===== src/rtl/scan_step_ctrl.sv =====
// scan_step_ctrl: raster scan sequencer stepping X/Y on each rising edge of m50.
// Define SCAN_SERPENTINE_EN to flip x_dir on every line advance (serpentine scan).
module scan_step_ctrl #(
    parameter int CNT_W   = 16,
    parameter int PULSE_W = 4
) (
    input  logic             clk,
    input  logic             rst,
    input  logic             m50,
    input  logic             start,
    input  logic             abort,
    input  logic [CNT_W-1:0] n_pts,
    input  logic [CNT_W-1:0] n_lines,
    output logic             x_step,
    output logic             x_dir,
    output logic             y_step,
    output logic             busy,
    output logic             done,
    output logic [CNT_W-1:0] x_idx,
    output logic [CNT_W-1:0] y_idx
);
    typedef enum logic [1:0] {IDLE, RUN_X, LINE, FINISH} state_t;

    localparam logic [4:0]       PW  = 5'(PULSE_W);
    localparam logic [CNT_W-1:0] ONE = CNT_W'(1);

    state_t           state_q;
    logic             m50_q;
    logic             busy_q;
    logic             done_q;
    logic [4:0]       xcnt_q;
    logic [4:0]       ycnt_q;
    logic [CNT_W-1:0] npts_q;
    logic [CNT_W-1:0] nlines_q;
    logic [CNT_W-1:0] x_idx_q;
    logic [CNT_W-1:0] y_idx_q;
    logic [CNT_W-1:0] x_idx_d;
    logic [CNT_W-1:0] y_idx_d;
    logic             tick;

`ifdef SCAN_SERPENTINE_EN
    logic dir_q;
    assign x_dir = dir_q;
`else
    assign x_dir = 1'b1;
`endif

    // m50 is generated from clk, so a single register gives the edge
    assign tick    = m50 & ~m50_q;
    assign x_idx_d = x_idx_q + ONE;
    assign y_idx_d = y_idx_q + ONE;

    always_ff @(posedge clk or posedge rst) begin
        if (rst) begin
            state_q  <= IDLE;
            m50_q    <= 1'b0;
            busy_q   <= 1'b0;
            done_q   <= 1'b0;
            xcnt_q   <= '0;
            ycnt_q   <= '0;
            npts_q   <= '0;
            nlines_q <= '0;
            x_idx_q  <= '0;
            y_idx_q  <= '0;
`ifdef SCAN_SERPENTINE_EN
            dir_q    <= 1'b1;
`endif
        end else begin
            m50_q  <= m50;
            done_q <= 1'b0;
            if (xcnt_q != 5'd0) xcnt_q <= xcnt_q - 5'd1;
            if (ycnt_q != 5'd0) ycnt_q <= ycnt_q - 5'd1;
            if (abort && state_q != IDLE) begin
                state_q <= IDLE;
                busy_q  <= 1'b0;
                xcnt_q  <= '0;
                ycnt_q  <= '0;
            end else begin
                unique case (state_q)
                    IDLE: begin
                        if (start) begin
                            if (n_pts != '0 && n_lines != '0) begin
                                npts_q   <= n_pts;
                                nlines_q <= n_lines;
                                x_idx_q  <= '0;
                                y_idx_q  <= '0;
                                busy_q   <= 1'b1;
                                state_q  <= RUN_X;
`ifdef SCAN_SERPENTINE_EN
                                dir_q    <= 1'b1;
`endif
                            end else begin
                                done_q <= 1'b1;
                            end
                        end
                    end
                    RUN_X: begin
                        if (tick) begin
                            xcnt_q  <= PW;
                            x_idx_q <= x_idx_d;
                            if (x_idx_d == npts_q) state_q <= LINE;
                        end
                    end
                    LINE: begin
                        if (tick) begin
                            if (y_idx_d == nlines_q) begin
                                state_q <= FINISH;
                            end else begin
                                ycnt_q  <= PW;
                                y_idx_q <= y_idx_d;
                                x_idx_q <= '0;
                                state_q <= RUN_X;
`ifdef SCAN_SERPENTINE_EN
                                dir_q   <= ~dir_q;
`endif
                            end
                        end
                    end
                    FINISH: begin
                        done_q  <= 1'b1;
                        busy_q  <= 1'b0;
                        state_q <= IDLE;
                    end
                    default: state_q <= IDLE;
                endcase
            end
        end
    end

    assign x_step = (xcnt_q != 5'd0);
    assign y_step = (ycnt_q != 5'd0);
    assign busy   = busy_q;
    assign done   = done_q;
    assign x_idx  = x_idx_q;
    assign y_idx  = y_idx_q;

endmodule


===== config.mk =====
export PLATFORM = asap7
export DESIGN_NAME = scan_step_ctrl
export DESIGN_NICKNAME = d
export VERILOG_FILES = /design/src/rtl/scan_step_ctrl.sv
export SDC_FILE = /design/constraint.sdc
export NUM_CORES = 1
export LEC_CHECK = 0
export BUFFER_PORTS_ARGS = -buffer_cell BUFx4_ASAP7_75t_R
export CAP_MARGIN = 20
export CORE_MARGIN = 1.2
export CORE_UTILIZATION = 55
export CORNER = BC
export CTS_BUF_LIST = BUFx16f_ASAP7_75t_R
export DETAILED_ROUTE_END_ITERATION = 16
export MAX_ROUTING_LAYER = M5
export PLACE_DENSITY_LB_ADDON = 0.15
export SYNTH_ARGS = -nofsm -noshare
export SYNTH_HDL_FRONTEND = slang
export SYNTH_SLANG_ARGS = --single-unit

===== constraint.sdc =====
# times in ps, capacitances in fF
create_clock -name clk -period 350 [get_ports clk]
set_clock_uncertainty 15 [all_clocks]
set_input_delay 70 -clock clk [delete_from_list [all_inputs] [get_ports clk]]
set_output_delay 70 -clock clk [all_outputs]
set_load 5 [all_outputs]

# Word level (Yosys, flattened, before mapping)
# Cells that the tools add are included.
# W data, S select, Z words.
[op_classes]
addsub = 4
n_eq_ne = 15
muxes = 34
bitwise = 3
reduce_logical = 16
[op_table]
columns = ["op", "n"]
rows = [
  ["$mux W16", 7],
  ["$pmux W16 S3", 1],
  ["$mux W5", 9],
  ["$add A16 B1 Y16 const B", 2],
  ["$eq A16 B16 Y1", 2],
  ["$pmux W16 S2", 1],
  ["$reduce_bool A16 Y1", 2],
  ["$ne A3 B3 Y1 const B", 5],
  ["$mux W2", 7],
  ["$ne A2 B2 Y1 const B", 5],
  ["$reduce_bool A5 Y1", 2],
  ["$sub A5 B1 Y5 const B", 2],
  ["$pmux W2 S4", 1],
  ["$reduce_and A7 Y1", 1],
  ["$mux W1", 6],
  ["$reduce_and A6 Y1", 1],
  ["$reduce_bool A3 Y1", 2],
  ["$reduce_and A5 Y1", 1],
  ["$eq A2 B2 Y1 const B", 2],
  ["$pmux W1 S2", 2],
  ["$reduce_and A4 Y1", 1],
  ["$reduce_bool A2 Y1", 2],
  ["$reduce_and A3 Y1", 1],
  ["$eq A2 B1 Y1 const B", 1],
  ["4 further kinds", 6],
]
[word_totals]
regBits = 79
inputBits = 37
out_inout_bits = 37

# Depth between registers and ports, before layout
# Gate-level depths: netlist of run 1.
[depth]
word_depth = 6
mapped_depth = 12
ltp_nobuf = 8

# Least setup slack after synthesis of run 1
# OpenSTA, ideal clock, no wires.
[synth_timing]
path_type = "flip-flop to flip-flop"
startpoint = "register y_idx_q[1], in the netlist y_idx[1]"
endpoint = "register y_idx_q[3], in the netlist y_idx[3]"
setup_ps = 14.9
t_arrival_ps = 301.5
path_slack_ps = 18.6
stages_incl_launch_ff = 12
path_buffers = 3
path_cell_list = "DFFASRHQNx1 -> OR4x1 -> BUFx6f -> OR5x1 -> BUFx3 -> AND3x1 -> OR3x1 -> OR5x2 -> NOR3x2 -> BUFx3 -> OA21x2 -> AO221x1"
[synth_via]
elab_chain_cells = 4
word_cells_on_any_way = 7
classes_between = "add/sub: 1; eq/ne: 2; mux: 3; reduce/logical: 1"
[synth_lines]
columns = ["item", "line", "source"]
rows = [
  ["start, declared", "36", "logic [CNT_W-1:0] y_idx_q;"],
  ["start signal, assigned", "110", "y_idx_q <= y_idx_d;"],
  ["$add A16 B1 Y16 (*)", "51", "assign y_idx_d = y_idx_q + ONE;"],
  ["$eq A16 B16 Y1 / $mux W16 (equally long branches)", "106", "if (y_idx_d == nlines_q) begin"],
  ["$ne A2 B2 Y1 (no source line) / $mux W16 (equally long branches)", "--", ""],
  ["$reduce_and A6 Y1 (no source line) / $pmux W16 S2 (equally long branches)", "--", ""],
]
# Every way passes the cells marked *; elsewhere a longest branch is shown, timed or not. The select of a mux whose other input is x is not followed.
# A chain may end at the register's enable or synchronous reset.

# Worst setup path in the final report of run 1
[layout_timing]
startpoint = "register y_idx_q[3], in the netlist y_idx[3]"
endpoint = "register y_idx_q[7], in the netlist y_idx[7]"
# Same word-level chain as after synthesis.

==> results of run 1 <==
[logic make-up (layout without fill, tap and decap cells)]
family,count (synthesis),after routing,synth area share
xor gates and xnor gates,54,54,0.110
adders and majority gates,2,2,0.00332
AOI/OAI and AO/OA,113,113,0.156
other,1,80,0.000554
buffers and inverters,87,170,0.0631
and+or+nand+nor,241,241,0.288
DFF,79,79,0.379
[sequential cells by signal, indices dropped and copies added (netlist names)]
signal and count:
nlines_q 16, xcnt_q 5, npts_q 16, state_q 2
x_idx 16, y_idx 16, done 1, busy 1
m50_q 1, ycnt_q 5
[worst reg2reg max path, delay by kind of cell (launching register included)]
family	cells	stage delay (ps)
and+or+nand+nor	7	220
DFF	1	42
buffers and inverters	1	28
AOI/OAI and AO/OA	1	17
[repair_timing]
action,CTS,global route
setup endpoints to repair,0,8
resized for setup,0,1
setup buffers,0,0
hold buffers,0,0
[cell type report]
| cell class | count | area [um^2] |
|---|---|---|
| multi-input combinational | 410 | 44.0 |
| timing repair buffer | 98 | 10.1 |
| tap | 86 | 2.51 |
| clock buffer | 9 | 2.89 |
| sequential | 79 | 29.9 |
| inverter | 56 | 2.46 |
| clock inverter | 7 | 0.496 |
| tie | 80 | 3.50 |
| fill | 723 | 42.6 |
[report_power, final]
group	internal [mW]	switching [mW]
Combinational	0.496	0.423
Clock	0.242	0.152
Sequential	0.420	0.120
[routing by layer]
layer / track usage / up-vias / part of all wire / wire length (um)
M1: - / 2239 / - / -
M2: 0.252 / 3417 / 0.40 / 695
M3: 0.196 / 406 / 0.48 / 838
M4: 0.0183 / 48 / 0.090 / 156
M5: 0.0313 / 0 / 0.029 / 50
M6: - / 0 / 0 / 0
M7: - / - / 0 / 0
[synth_stat cells (2+ instances only)]
master       instances  share of area
OR4x1               27          0.035
NOR2x1              18          0.020
OR5x1               17          0.025
AND2x2              28          0.031
AND5x1               2         0.0030
AND4x1               9          0.012
AO221x1              3         0.0055
BUFx2               24          0.022
AOI21x1              8          0.012
BUFx3                4         0.0044
DFFASRHQNx1         79           0.38
AO21x1              21          0.023
OR3x1               35          0.039
AO22x1               2         0.0033
OAI21x1              9          0.013
OR2x2               12          0.013
AOI211x1             2         0.0044
BUFx6f               3         0.0055
AND3x1              31          0.034
NAND2x1             54          0.060
INVx1               56          0.031
OA21x2              49          0.063
OAI22x1              2         0.0037
XOR2x2              19          0.039
XNOR2x2             34          0.069
AO32x1              13          0.019
MAJx2                2         0.0033
NOR3x1               2         0.0041
[worst max path at each step]
stage / cells past startpoint / from / to
global placement: 10 / y_idx[2] / y_idx[3]
floorplan: 11 / y_idx[1] / y_idx[3]
global route: 10 / y_idx[2] / y_idx[7]
finish: 9 / y_idx[3] / y_idx[7]
CTS: 10 / y_idx[3] / y_idx[6]
detailed placement: 10 / y_idx[3] / y_idx[3]
==> summary.md, run 1 <==
| Metric | Value |
|---|---|
| Cell family with most CP delay | `simple AND/OR/NAND/NOR gates` |
| Mapped Area | `79.0 um^2` |
| Gr usage total | `0.132` |
| CP most frequent cell | `OR3x1` |
| CP Data Required Time | `357 ps` |
| Via density | `7.41` |
| Final Cycle Share | `0.962` |
| Async S/R FF share, synth | `1.00` |
| Final Hold Viols | `0` |
| H-tree depth | `3` |
| Reg2reg setup slack | `13 ps` |
| Critical path type | `reg -> reg` |
| Hold Crit Class | `reg -> reg` |
| Final Util | `0.692` |
| Gp weighted congestion | `0.643` |
| Starting density of the core | `0.570` |
| Largest net degree at the start of global routing | `66` |
| Design Area, Final | `95.9 um^2` |
| Sequential area share after synthesis | `0.379` |
| Ys Warns | `1` |
| Setup TNS Final | `0 ps` |
| FF-to-FF End | `y_idx[7]` |
| Num rows | `43` |
| Top Ports | `74` |
| Syn Inst Count | `577` |
| Vias in the first global route | `5545` |
| Final #Nets | `771` |
| CP Buf/Inv Count | `1` |
| Synthesis-to-layout area growth | `21.4%` |
| Critical Path AT | `344 ps` |
| Later-pin clock latency in the skew report | `38 ps` |
| Fin Hold WS | `23.6 ps` |
| CP Launch Type | `register` |
| Final wirelength | `1740 um` |
| Layout Cells excl Fill | `825` |
| Remaining antenna violation count after routing | `0` |
| Worst r2r path cells | `9` |
| RSZ-0062 raised after global routing | `no` |
| WHS Endpoint | `busy` |
| Mean post-synth cell area | `0.137 um^2` |
| Mean routed wirelength per cell | `2.11 um` |
| Num Clock Sinks | `79` |
| CP cell instances | `OR4x2, OR5x1, AND3x1, OR3x1, OR5x2, NOR3x2, BUFx3, OR3x1, AO32x1` |
| Peak supply drop | `6620 uV` |
| DR vias | `6110` |
| Worst reg2reg startpoint | `y_idx[3]` |
| First-iteration detailed-routing DRC count | `165` |
| Slew margin rel. | `0.661` |
| Dpl cells | `809` |
| F_max | `2.97 GHz` |
| Most frequent cells in the layout | `TIEHIx1 (80), DFFASRHQNx1 (79), BUFx4 (72)` |
| Max-cap violations | `0` |
| N_diodes | `0` |
| Worst-Margin Slew | `108 ps` |
| Die Ht | `14.4 um` |
| DRC violations left | `0` |
| Final setup viols | `0` |
| Ys flop type | `DFFASRHQNx1` |
| Fin crit period | `337 ps` |
| Share of cells above drive strength 1 | `0.363` |
| Count of port buffers added during placement | `72` |
| Total power | `1.85 mW` |
| Power Dens Cells | `19300 nW/um^2` |
| Die width | `14.4 um` |
| Cell leakage power | `57.9 nW` |
| CTS Buffer Depth | `2` |
| Clock Root Buffer | `BUFx16f` |
| Die area | `207 um^2` |
| Commonest non-fill, non-tap cell in the layout | `TIEHIx1` |
| Status | `complete, no violations` |
| Clock slew at reported path FFs | `9 ps` |
| Core area | `139 um^2` |
| Setup ws final | `13.3 ps` |
| Post-synthesis cell type count | `40` |
| DP HPWL | `1330 um` |
| Cts bufs inserted | `9` |
| Max stage delay on crit path | `52 ps` |
| HP Start | `busy` |
| Hold path cells | `1` |
| Post-place setup slack | `12.9 ps` |
| Yosys reg bits | `79` |
| Endpoint type of the worst setup path | `register` |
| Dpl cell area | `92.5 um^2` |
| First-pass GRT wire length | `2750 um` |
| Worst Path Max Fanout | `17` |
| Max Transition Viols Final | `0` |
| CP max-delay cell | `OR5x1` |
| Congestion Overflow GR | `0` |
| CTS tree | `built` |
| Initial DRT Pass Iterations | `4` |
No activity file was read; power rests on OpenSTA's default activity.
==> run 2, diff against run 1 <==
--- a/config.mk
+++ b/config.mk
@@ -5,6 +5,7 @@
 export SDC_FILE = /design/constraint.sdc
 export NUM_CORES = 1
 export LEC_CHECK = 0
+export ABC_AREA = 1
 export BUFFER_PORTS_ARGS = -buffer_cell BUFx4_ASAP7_75t_R
 export CAP_MARGIN = 20
 export CORE_MARGIN = 1.2
==> run 2 against run 1 <==
Compared with the run above: power is 0.46% higher; final cell count is 15% higher; hold slack worse by 0.63 ps; sequential power is 4% lower; global-route usage is 0.63 points lower; setup slack better by 3.2 ps; wire length is 7.8% higher; largest power group unchanged.
==> summary.md, run 2 <==
| Metric | Value |
|---|---|
| Postcts setup bufs | `0` |
| Final wirelength | `1880 um` |
| CTS tree | `built` |
| Die width | `15.4 um` |
| Gr usage total | `0.126` |
| Fillers | `904` |
| First-pass GRT wire length | `3020 um` |
| Final #Nets | `884` |
| Max Transition Viols Final | `0` |
| Initial DRT Pass Iterations | `3` |
| Mapped Area | `93.7 um^2` |
| HP Start | `m50` |
| Wire length on M3 | `890 um` |
| Most numerous cell in the Yosys netlist | `NOR2x1` |
| N_diodes | `0` |
| Syn Inst Count | `691` |
| Switching share of total power | `0.433` |
| # hold bufs at CTS | `0` |
| Commonest non-fill, non-tap cell in the layout | `NOR2x1` |
| Status | `complete, no violations` |
| Setup TNS Final | `0 ps` |
| Worst Path Max Fanout | `17` |
| First-iteration detailed-routing DRC count | `165` |
| Simple-gate share of the synthesized area | `0.400` |
| Max stage delay on crit path | `58 ps` |
| DP HPWL | `1500 um` |
| Reg power frac | `0.280` |
| Count of port buffers added during placement | `72` |
| CP Launch Type | `register` |
| Adder-cell share of the synthesized area | `0` |
| Num rows | `47` |
| CTS Buffer Depth | `2` |
| Clock slew at reported path FFs | `8 ps` |
| DRT M2 WL | `762 um` |
| DRC violations left | `0` |
| Vias in the first global route | `6009` |
| Logic gate share of total power | `0.512` |
| Multi-input gate area | `57.2 um^2` |
| Internal Power | `1.06 mW` |
| Mean routed wirelength per cell | `1.98 um` |
| Mean post-synth cell area | `0.136 um^2` |
| Post-synth top cells | `NOR2x1 (117), DFFASRHQNx1 (79), INVx1 (78), NAND2x1 (56), OAI21x1 (56)` |
| Ys Warns | `1` |
| Reg area | `29.9 um^2` |
| Sequential area share after synthesis | `0.320` |
| Post-cts resize count | `0` |
| Dpl cells | `930` |
| Largest family of logic cells by synthesized area | `simple AND/OR/NAND/NOR gates` |
| Post-synthesis cell type count | `30` |
| Congestion Overflow GR | `0` |
| Slew margin rel. | `0.603` |
| Synthesis-to-layout area growth | `17.0%` |
| Cell leakage power | `60.0 nW` |
| DR vias | `6401` |
| Synth area leaders | `DFFASRHQNx1 (32%), NOR2x1 (11%), NAND3x1 (8.7%)` |
| Starting density of the core | `0.570` |
| Critical Path AT | `341 ps` |
| Most frequent cells in the layout | `NOR2x1 (117), TIEHIx1 (80), INVx1 (79), DFFASRHQNx1 (79), BUFx4 (72)` |
| Clock Root Buffer | `BUFx16f` |
| Async S/R FF share, synth | `1.00` |
| Ys flop type | `DFFASRHQNx1` |
| Share of cells above drive strength 1 | `0.279` |
| Final Cycle Share | `0.953` |
| Post-synthesis xor/xnor area fraction | `0.0792` |
| Compound-Gate Fraction of Synth Area | `0.132` |
| Final setup viols | `0` |
| M4 Wirelength | `164 um` |
| Max-cap violations | `0` |
| Worst-Margin Slew | `127 ps` |
| Yosys reg bits | `79` |
| CP max-delay cell | `DFFASRHQNx1` |
| Endpoint type of the worst setup path | `register` |
| H-tree depth | `3` |
| Clk pwr share | `0.208` |
| Worst reg2reg startpoint | `y_idx[4]` |
| Later-pin clock latency in the skew report | `39 ps` |
| Hold Crit Class | `in -> reg` |
| Largest net degree at the start of global routing | `44` |
| Final Hold Viols | `0` |
| F_max | `3.00 GHz` |
| Core area | `164 um^2` |
| Top Ports | `74` |
| Synth top area share | `0.320` |
| Fin crit period | `333 ps` |
| RSZ-0062 raised after global routing | `no` |
| Critical path startpoint | `y_idx[4]` |
| Power Dens Cells | `17000 nW/um^2` |
| Remaining antenna violation count after routing | `0` |
| Cts bufs inserted | `9` |
| Critical path type | `reg -> reg` |
| Die area | `239 um^2` |
| Via density | `6.77` |
| CP Data Required Time | `358 ps` |
| CP cell instances | `NOR2x2, NAND2x1, NOR2x2, NAND2x1, XOR2x2, XNOR2x2, NAND2x1, NOR2x2, NAND3x2, BUFx3, NAND3x1, NAND2x2` |
| Gp weighted congestion | `0.691` |
| Num Clock Sinks | `79` |
| Peak supply drop | `5560 uV` |
| Area leader, netlist | `DFFASRHQNx1` |
| Total net switching power | `0.806 mW` |
| Die Ht | `15.4 um` |
| Layout Cells excl Fill | `946` |
[run 2: logic make-up after synthesis]
group,Yosys count
simple gates,341
compound gates,115
buf+inv,109
flops,79
xor+xnor,46
other cells,1
[run 2: routing by layer]
layer,GRT usage,part of all wire,vias up
M1,-,-,2406
M2,0.246,0.41,3571
M3,0.183,0.47,375
M4,0.0156,0.087,49
M5,0.0286,0.031,0
M6,-,0,0
M7,-,0,-
[run 2: final timing paths]
kind | end | slack (ps) | cells after the start
max in group asynchronous | npts_q[6] | 199 | 3
max reg2reg | x_idx[3] | 17 | 12
min | m50_q | 23 | 1
min reg2reg | xcnt_q[4] | 34 | 2
max | x_idx[3] | 17 | 12
min in group asynchronous | y_idx[10] | 47 | 2
[run 2: area by class of cell]
class                           instances  area share
Multi-Input combinational cell        502       0.522
Sequential cell                        79       0.273
Timing Repair Buffer                   90      0.0825
Inverter                               85      0.0350
Tie cell                               80      0.0319
Clock buffer                            9      0.0263
Tap cell                               94      0.0250
Clock inverter                          7     0.00359
[run 2: power groups by stage]
| stage | clock network (mW) | registers (mW) | logic [mW] |
|---|---|---|---|
| after floorplan | 0 | 0.504 | 0.843 |
| after global placement | 0 | 0.523 | 0.937 |
| after detailed placement | 0 | 0.524 | 0.950 |
| after CTS | 0.388 | 0.521 | 0.953 |
| after global routing | 0.400 | 0.527 | 0.990 |
| final | 0.387 | 0.521 | 0.953 |
[run 2: metrics by stage]
step	instance area [um^2]	hold WS, ps	power [mW]	setup slack [ps]	util
after floorplan	97.1	30.8	1.35	42.7	-
after global placement	106	32.9	1.46	31.6	0.646
after detailed placement	106	33.6	1.47	25.7	0.646
after CTS	110	21.4	1.86	23.1	0.666
after global routing	110	21.3	1.92	7.09	0.666
final	110	23.0	1.86	16.6	0.666
[run 2: worst max-delay path: cells and delay by family (launching register included)]
kind	cells	cell delay, ps
AND/OR/NAND/NOR	9	141
flip-flops	1	58
XOR/XNOR	2	56
buffers and inverters	1	34
